### src/rtl/pmod_ssd_driver.sv
// Two-digit multiplexed PmodSSD driver with a double-buffered 8-bit hex display value.
// Optional build macro SSD_LZ_BLANK_EN enables leading-zero blanking of the tens digit.
module pmod_ssd_driver #(
    parameter int DIGIT_TICKS    = 50_000,
    parameter bit SEG_ACTIVE_LOW = 1'b0
) (
    input  logic       clk,
    input  logic       rst,
    input  logic [7:0] in_data,
    input  logic       in_valid,
    output logic       in_ready,
    input  logic       blank,
    output logic [6:0] seg,
    output logic       sel,
    output logic       frame_tick
);
    // Handshake: a value transfers on any clk edge where in_valid && in_ready; the producer
    // holds in_data and in_valid until that edge, and in_ready never depends on in_valid.

    localparam int             CW      = (DIGIT_TICKS > 1) ? $clog2(DIGIT_TICKS) : 1;
    localparam logic [CW-1:0]  LAST    = CW'(DIGIT_TICKS - 1);
    localparam logic [6:0]     SEG_OFF = SEG_ACTIVE_LOW ? 7'h7F : 7'h00;

    logic [CW-1:0] tick_cnt, tick_nxt;
    logic [7:0]    disp, disp_nxt;
    logic [7:0]    shadow, shadow_nxt;
    logic          pend, pend_nxt;
    logic          sel_nxt, frame_end, terminal;
    logic [3:0]    nib;
    logic [6:0]    lit, seg_nxt;

    function automatic logic [6:0] hex_decode(input logic [3:0] v);
        case (v)
            4'h0: hex_decode = 7'h3F;
            4'h1: hex_decode = 7'h06;
            4'h2: hex_decode = 7'h5B;
            4'h3: hex_decode = 7'h4F;
            4'h4: hex_decode = 7'h66;
            4'h5: hex_decode = 7'h6D;
            4'h6: hex_decode = 7'h7D;
            4'h7: hex_decode = 7'h07;
            4'h8: hex_decode = 7'h7F;
            4'h9: hex_decode = 7'h6F;
            4'hA: hex_decode = 7'h77;
            4'hB: hex_decode = 7'h7C;
            4'hC: hex_decode = 7'h39;
            4'hD: hex_decode = 7'h5E;
            4'hE: hex_decode = 7'h79;
            default: hex_decode = 7'h71;
        endcase
    endfunction

    assign in_ready = ~pend;

    always_comb begin
        terminal   = (tick_cnt == LAST);
        tick_nxt   = terminal ? '0 : tick_cnt + CW'(1);
        sel_nxt    = sel ^ terminal;
        frame_end  = terminal & sel;
        disp_nxt   = disp;
        shadow_nxt = shadow;
        pend_nxt   = pend;
        // A frame-end transfer needs pend=1 while an accept needs pend=0, so they never overlap.
        if (frame_end && pend) begin
            disp_nxt = shadow;
            pend_nxt = 1'b0;
        end else if (in_valid && !pend) begin
            shadow_nxt = in_data;
            pend_nxt   = 1'b1;
        end
        // seg is decoded from the next-cycle sel/disp so both change on the same edge.
        nib = sel_nxt ? disp_nxt[7:4] : disp_nxt[3:0];
        lit = hex_decode(nib);
`ifdef SSD_LZ_BLANK_EN
        if (sel_nxt && (disp_nxt[7:4] == 4'h0)) lit = 7'h00;
`endif
        if (blank) lit = 7'h00;
        seg_nxt = SEG_ACTIVE_LOW ? ~lit : lit;
    end

    always_ff @(posedge clk) begin
        if (rst) begin
            tick_cnt   <= '0;
            sel        <= 1'b0;
            disp       <= 8'h00;
            shadow     <= 8'h00;
            pend       <= 1'b0;
            frame_tick <= 1'b0;
            seg        <= SEG_OFF;
        end else begin
            tick_cnt   <= tick_nxt;
            sel        <= sel_nxt;
            disp       <= disp_nxt;
            shadow     <= shadow_nxt;
            pend       <= pend_nxt;
            frame_tick <= frame_end;
            seg        <= seg_nxt;
        end
    end

endmodule
### config.mk
export PLATFORM = asap7
export DESIGN_NAME = pmod_ssd_driver
export DESIGN_NICKNAME = d
export VERILOG_FILES = /design/src/rtl/pmod_ssd_driver.sv
export SDC_FILE = /design/constraint.sdc
export NUM_CORES = 1
export LEC_CHECK = 0
export BUFFER_PORTS_ARGS = -buffer_cell BUFx4_ASAP7_75t_R
export CAP_MARGIN = 10
export CORE_UTILIZATION = 35
export CORNER = WC
export DETAILED_ROUTE_END_ITERATION = 8
export GPL_TIMING_DRIVEN = 0
export SLEW_MARGIN = 30
export SYNTH_ARGS = -nofsm -noshare
export SYNTH_HDL_FRONTEND = slang
export SYNTH_SLANG_ARGS = --single-unit
### constraint.sdc
# times in ps, capacitances in fF
create_clock -name clk -period 811 [get_ports clk]
set_input_delay 162.2 -clock clk [delete_from_list [all_inputs] [get_ports clk]]
set_output_delay 162.2 -clock clk [all_outputs]
set_load 10 [all_outputs]
# --- Word level (Yosys, flattened, before mapping) ---
# Memory sizes are Yosys's and may differ from the RTL's. A register that Yosys moved wholly into a read port is not among the register bits.
# Cells that the tools add are included.
# W data, S select, Z words.
op_classes:
  add_sub_neg: 1
  n_eq_ne: 1
  mux: 2
  bitwise: 4
  n_reduce_logical: 7
op_table:
  columns: ["operator", "n"]
  rows:
  - ["$add A16 B1 Y16 const B", 1]
  - ["$eq A16 B16 Y1 const B", 1]
  - ["$mux W8", 1]
  - ["$reduce_or A2 Y1", 3]
  - ["$mux W4", 1]
  - ["$logic_and A1 B1 Y1", 2]
  - ["$not A1 Y1", 2]
  - ["$reduce_and A2 Y1", 1]
  - ["$and A1 B1 Y1", 1]
  - ["$logic_not A1 Y1", 1]
  - ["$xor A1 B1 Y1", 1]
totals:
  register_bits: 35
  romBits: 112
  output_inout_bits: 10
  elab_cells: 22
  n_memories: 1
mem_list:
  columns: ["memory", "depth", "width", "read_ports", "rd_clocked_by_memory_dff", "write_ports", "line", "text"]
  rows:
  - ["(no name shown)", 16, 7, 1, 1, 0, "33", "case (v)"]

# --- Logic depth before layout (Yosys ltp) ---
# Gate-level depths: netlist of the first run.
depth:
  word_depth: 5
  ltp_mapped: 10
  mapped_depth_nobuf: 7

# --- Worst setup path before layout of the first run ---
# No wires, ideal clock.
synth_path:
  kind: "flip-flop to flip-flop"
  start: "reg tick_cnt[1]"
  end: "reg seg[2]"
  setup_ps: 7.9
  t_arrival_ps: 607.1
  t_required_ps: 803.1
  slack_ps: 195.9
  path_stages_with_launch: 10
  period_less_slack_ps: 615.1
  cell_sequence: "DFFHQNx1 -> OR4x2 -> OR4x1 -> OR5x1 -> OA211x2 -> BUFx6f -> AND2x4 -> OR4x1 -> OA211x2 -> BUFx6f"
synth_via:
  elab_chain_len: 5
  word_cells_on_any_way: 6
  classes_between: "eq/ne (1); mux (2); bitwise (2); reduce/logical (1)"
synth_lines:
  columns: ["item", "line", "text"]
  rows:
  - ["from (decl)", "24", "logic [CW-1:0] tick_cnt, tick_nxt;"]
  - ["from (signal assigned)", "91", "tick_cnt <= tick_nxt;"]
  - ["$eq A16 B16 Y1 *", "56", "terminal = (tick_cnt == LAST);"]
  - ["$and A1 B1 Y1", "59", "frame_end = terminal & sel;"]
  - ["$logic_and A1 B1 Y1", "64", "if (frame_end && pend) begin"]
  - ["$mux W8", "64", null]
  - ["$mux W4 *", "72", "nib = sel_nxt ? disp_nxt[7:4] : disp_nxt[3:0];"]
  - ["to (decl)", "13", "output logic [6:0] seg,"]
# Mark *: on every way between the ends. The rest lies on a longest branch, timed or not.
# A chain may end at the register's enable or synchronous reset.

# --- Worst setup path after layout of the first run ---
# Same ends and word-level chain as after synthesis.

==> summary.md, run 1 <==
| Metric | Value |
|---|---|
| Maxcap violations | 0 |
| Sequential fraction of the synthesis area | 36.5% |
| Design area | 38.2 um2 |
| Async S/R FF share, synth | 0% |
| Cell Pwr Density | 2180 nW/um2 |
| CTS Buf Count | 5 |
| Final Slew Violations | 0 |
| Overall Power | 83.3 uW |
| CTS clk-pin slew, worst paths | 62 ps |
| Top cell type's share of synthesized area | 36.5% |
| LEAKAGE | 495 nW |
| Final Cycle Share | 80.3% |
| First-iteration detailed-routing DRC count | 59 |
| Mapped Area | 33.5 um2 |
| # fillers | 461 |
| Setup TNS | 0 ps |
| H-tree depth | 2 |
| Largest net degree at the start of global routing | 13 |
| Worst-Margin Slew | 122 ps |
| Post-CTS Setup Bufs | 0 |
| WL final | 543 um |
| GPL Wtd Cong | 0.533 |
| Final setup violation count | 0 |
| Fin. Hold Viols | 0 |
| Syn nets | 274 |
| Critical path capture point type | flop |
| Ports | 22 |
| Average footprint of a synthesized cell | 0.128 um2 |
| Max clock buf depth | 2 |
| CP required | 894 ps |
| Area growth syn-to-layout | 13.8% |
| DR vias | 2213 |
| Share of layout cells above drive strength 1 | 39.4% |
| Placed Area | 37.6 um2 |
| Mapped Cells | 262 |
| Setup CP Type | flop to flop |
| IO Port Bufs | 20 |
| Num rows | 35 |
| Min Clock Period, post-route | 651 ps |
| Largest area contributor in the netlist | DFFHQNx1 |
| DRC | 0 |
| Peak Freq | 1.54 GHz |
| Root buf cell | BUFx2 |
| Area of the multi-input gates | 17.7 um2 |
| Startpoint types | flop |
| Post-synth top cells | DFFHQNx1 (42), NAND2x1 (34), INVx1 (28) |
| VDD IR-drop max | 0.000682 V |
| WHS | 83.6 ps |
| DP HPWL | 407 um |
| Clock sinks | 42 |
| WL/cell | 1.51 um |
| Area of the core | 91.9 um2 |
| Total die area | 139 um2 |
| Status | completed |
| Relative slew margins | 62.0% |
| First-pass GRT wire length | 900 um |
| CTS Hold Bufs | 0 |
| GRT Total Usage | 4.97% |
| Top-count cell post-synth | DFFHQNx1 |
| Starting Density | 36.5% |
| HP Class | input pin to flop |
| Unique masters post-synth | 35 |
| Vias in the first global route | 2049 |
| Number of synthesized register bits | 42 |
| Via/cell ratio | 6.16 |
| TritonCTS clock tree | done |
| Final clock skew | 9.41 ps |
| Die X-Extent | 11.8 um |
| Number of diodes | 0 |
| Max FO, Critical Path | 8 |
| Post-cts resize count | 0 |
| Detail Route Antenna Nets | 0 |
| Register Area | 12.2 um2 |
| Synth warn | 1 |
| Top post-synthesis cells by area | DFFHQNx1 (37%), NAND2x1 (8.9%), OA211x2 (7.3%) |
| Later-pin clock latency in the skew report | 83 ps |
| Chip Height | 11.8 um |
| First-pass iteration count of the detailed router | 3 |
| Main synth FF type | DFFHQNx1 |
| Post-layout util | 41.5% |
| RSZ-0062 raised after global routing | no |
| FF-to-FF setup slack | 160 ps |
| Global route total overflow | 0 |
| Nets | 301 |
| Worst endpoint data arrival time | 734 ps |
-- layout make-up --
type                    count  area share (%)
multi-input cells         164            46.3
inverters                  29            3.36
clock buffers               6            1.26
repair buffers             20            5.35
flip-flops and latches     42            32.1
clock inverters             1           0.191
well taps                  70            5.35
plain buffers              27            6.11
-- cells by family (layout without fill, tap and decap cells) --
group / after synthesis / count (layout) / synth area share [%]
AOI/OAI and AO/OA: 48 / 48 / 19.2
buffers and inverters: 56 / 83 / 10.8
xor gates and xnor gates: 2 / 2 / 0.957
and+or+nand+nor: 113 / 113 / 32.1
adders and majority gates: 1 / 1 / 0.391
DFF: 42 / 42 / 36.5
-- metrics by stage --
step	std cells	setup slack, ps
floorplan	262	196
global placement	352	172
detailed placement	352	173
CTS	359	164
global route	359	147
finish	359	160
-- report_power, final --
group,leakage [nW],internal [mW],total [mW],switching [mW]
registers,111,0.0494,0.0509,0.00137
clock network,7.66,0.00714,0.0228,0.0156
logic,377,0.00481,0.00964,0.00446
total,495,0.0614,0.0833,0.0214
-- cells in the final DEF (no fill, tap or decap), types with 3 or more instances in the layout --
master,count
DFFHQNx1,42
NAND2x1,34
INVx1,28
BUFx2,27
OA211x2,21
BUFx4,20
AND3x1,17
OR3x1,10
AND2x2,9
OR2x2,7
NOR2x1,6
OR4x2,6
OR4x1,6
AO21x1,6
BUFx6f,5
AOI211x1,5
AND4x1,4
AND5x1,4
OR5x2,3
AOI221x1,3
-- flip-flops by register name (all words and copies together) (netlist names) --
name	count
sel	1
pend	1
seg	7
shadow	8
frame_tick	1
tick_cnt	16
disp	8
-- worst max-delay path, stage by stage (launching register included) --
cell	delay, ps
DFFHQNx1	121
OR4x2	87
OR4x1	93
OR5x1	105
AO21x2	62
AND2x4	42
OR4x1	57
OA211x2	56
BUFx6f	27
-- per-layer routing --
metal	routed length (um)	GRT usage (%)	vias up	share of wire [%]
M1	-	-	961	-
M2	236	11.3	1173	43
M3	255	9.50	69	47
M4	39	1.83	10	7.2
M5	12	1.65	0	2.2
M6	0	0	0	0
M7	0	0	-	0
-- path summary, 6_finish.rpt --
| path | to | startpoint | cells after the start |
|---|---|---|---|
| setup reg to reg | seg[2] | tick_cnt[1] | 8 |
| hold reg to reg | disp[3] | disp[3] | 2 |
| setup / recovery | seg[2] | tick_cnt[1] | 8 |
| hold / removal | disp[3] | rst | 2 |
Note: power is estimated with default switching activity, not from simulation.
==> run 2, diff against run 1 <==
==> constraint.sdc (replaced) <==
# times in ps, capacitances in fF
create_clock -name clk -period 630 [get_ports clk]
set_input_delay 126 -clock clk [delete_from_list [all_inputs] [get_ports clk]]
set_output_delay 126 -clock clk [all_outputs]
set_load 10 [all_outputs]
==> run 2 against run 1 <==
  * Clock skew is 0.96 ps lower
  * Cell count is 3.9% higher
  * Count of clock-buffer cells in the layout stayed put
  * Critical path depth is 1 higher
  * Clock power is 29% higher
  * Maximum frequency is 4.0% higher
  * Non-clock buffer count is 13 higher
  * Sequential power is 28% higher
  * Sequential cell count stayed put
  * Largest power group unchanged
==> summary.md, run 2 (synthesis gave the netlist of run 1 again) <==
| Metric | Value |
|---|---|
| Registers with the most flip-flops | tick_cnt (16), disp (8), shadow (8) (unchanged) |
| WL final | 572 um (was 543 um) |
| LEAKAGE | 515 nW (was 495 nW) |
| Vias in the first global route | 2096 (was 2049) |
| Nets | 315 (was 301) |
| Area growth syn-to-layout | 16.9% (was 13.8%) |
| CTS clk-pin slew, worst paths | 61 ps (was 62 ps) |
| CP max stage delay | 94 ps (was 121 ps) |
| Post-Place Setup Slack | -8.17 ps (was 173 ps) |
| Peak Freq | 1.60 GHz (was 1.54 GHz) |
| Min Clock Period, post-route | 626 ps (was 651 ps) |
| Worst endpoint data arrival time | 710 ps (was 734 ps) |
| Cell Pwr Density | 2760 nW/um2 (was 2180 nW/um2) |
| First-iteration detailed-routing DRC count | 78 (was 59) |
| CP required | 714 ps (was 894 ps) |
| Placed Area | 37.6 um2 (unchanged) |
| Maxcap violations | 0 (unchanged) |
| DR vias | 2341 (was 2213) |
| VDD IR-drop max | 0.000869 V (was 0.000682 V) |
| Biggest register | tick_cnt (unchanged) |
| Fin. Hold Viols | 0 (unchanged) |
| Max reg flops | 16 (unchanged) |
| Num rows | 35 (unchanged) |
| Clock sinks | 42 (unchanged) |
| HP Class | input pin to flop (unchanged) |
| Starting Density | 36.5% (unchanged) |
| Final Cycle Share | 99.3% (was 80.3%) |
| Largest delay share family, worst path | simple AND/OR/NAND/NOR gates (unchanged) |
| H-tree depth | 2 (unchanged) |
| DP HPWL | 407 um (unchanged) |
| Ports | 22 (unchanged) |
| Setup CP Type | flop to flop (unchanged) |
| Share of layout cells above drive strength 1 | 42.2% (was 39.4%) |
| RSZ-0062 raised after global routing | yes (was no) |
| Final clock skew | 8.45 ps (was 9.41 ps) |
| WL/cell | 1.53 um (was 1.51 um) |
| Chip Height | 11.8 um (unchanged) |
| CTS Buf Count | 5 (unchanged) |
| Via/cell ratio | 6.28 (was 6.16) |
| WL M2 | 252 um (was 236 um) |
| Root buf cell | BUFx2 (unchanged) |
| DRC | 0 (unchanged) |
| GPL Wtd Cong | 0.533 (unchanged) |
| Critical-path cell list | BUFx6f, OR4x2, OR4x2, OR5x1, AO21x2, AND2x4, OR4x1, OA211x2, BUFx6f (was OR4x2, OR4x1, OR5x1, AO21x2, AND2x4, OR4x1, OA211x2, BUFx6f) |
| Status | completed (unchanged) |
| GRT Total Usage | 5.03% (was 4.97%) |
| Design area | 39.2 um2 (was 38.2 um2) |
| Fin worst setup slack | 4.42 ps (was 160 ps) |
| CTS Hold Bufs | 0 (unchanged) |
| Relative slew margins | 63.7% (was 62.0%) |
| Later-pin clock latency in the skew report | 82 ps (was 83 ps) |
| M3 wire length | 271 um (was 255 um) |
| Worst-Margin Slew | 116 ps (was 122 ps) |
| Worst path bufs/invs | 2 (was 1) |
| Commonest non-fill, non-tap cell in the layout | DFFHQNx1 (unchanged) |
| Startpoint types | flop (unchanged) |
| TritonCTS clock tree | done (unchanged) |
| M4 wire length | 36 um (was 39 um) |
| Detail Route Antenna Nets | 0 (unchanged) |
| Final Slew Violations | 0 (unchanged) |
| Final setup violation count | 0 (unchanged) |
| Max FO, Critical Path | 8 (unchanged) |
| Overall Power | 108 uW (was 83.3 uW) |
| Total die area | 139 um2 (unchanged) |
| First-pass iteration count of the detailed router | 3 (unchanged) |
| Most frequent cells in the layout | DFFHQNx1 (42), BUFx2 (40), NAND2x1 (34) (was DFFHQNx1 (42), NAND2x1 (34), INVx1 (28)) |
| Critical path capture point type | flop (unchanged) |
| Number of diodes | 0 (unchanged) |
| WHS | 48.9 ps (was 83.6 ps) |
| Area of the core | 91.9 um2 (unchanged) |
| Setup TNS | 0 ps (unchanged) |
| Largest net degree at the start of global routing | 13 (unchanged) |
| Global route total overflow | 0 (unchanged) |
| IO Port Bufs | 20 (unchanged) |
| First-pass GRT wire length | 913 um (was 900 um) |
| Max clock buf depth | 2 (unchanged) |
| # fillers | 464 (was 461) |
| Slowest cell on crit path | OR5x1 (was DFFHQNx1) |
| Die X-Extent | 11.8 um (unchanged) |
==> run 2: repair_timing <==
item	4_1_cts	5_1_grt
setup buffers	6	8
gates cloned	0	1
pin swaps	2	5
gates resized for setup	1	0
setup endpoints to repair	2	2
==> run 2: report_power, final <==
part | internal [mW] | total [mW] | switching [mW]
combinational | 0.00686 | 0.0136 | 0.00633
sequential | 0.0636 | 0.0652 | 0.00144
clock | 0.00920 | 0.0294 | 0.0202
total | 0.0797 | 0.108 | 0.0280
==> run 2: through the flow <==
| step | instances | utilization [%] |
|---|---|---|
| 6_report | 373 | 42.7 |
| 5_1_grt | 373 | 42.7 |
| 3_3_place_gp | 352 | 40.9 |
| 4_1_cts | 365 | 42.0 |
| 2_1_floorplan | 262 | - |
| 3_5_place_dp | 352 | 40.9 |
==> run 2: path summary, 6_finish.rpt <==
check	cells past startpoint	to	startpoint	slack [ps]
worst max-delay path	9	seg[2]	tick_cnt[0]	4
worst min-delay path	2	disp[3]	rst	49
worst max register to register	9	seg[2]	tick_cnt[0]	4
worst min register to register	2	disp[3]	disp[3]	101
==> run 2: area by class of cell <==
| class | instances | area (um2) | share of cell area (%) |
|---|---|---|---|
| multi-input combinational | 165 | 17.8 | 45.4 |
| sequential | 42 | 12.2 | 31.3 |
| timing repair buffer | 34 | 3.08 | 7.85 |
| buffer | 26 | 2.19 | 5.58 |
| tap | 70 | 2.04 | 5.21 |
| inverter | 29 | 1.28 | 3.28 |
| clock buffer | 6 | 0.481 | 1.23 |
| clock inverter | 1 | 0.0729 | 0.186 |
==> run 2: layer usage <==
metal	vias up	part of all wire (%)	GRT usage, %
M6	0	0	0
M3	68	47	9.68
M7	-	0	0
M2	1273	44	11.5
M4	9	6.3	1.83
M5	0	1.9	1.65
M1	991	-	-
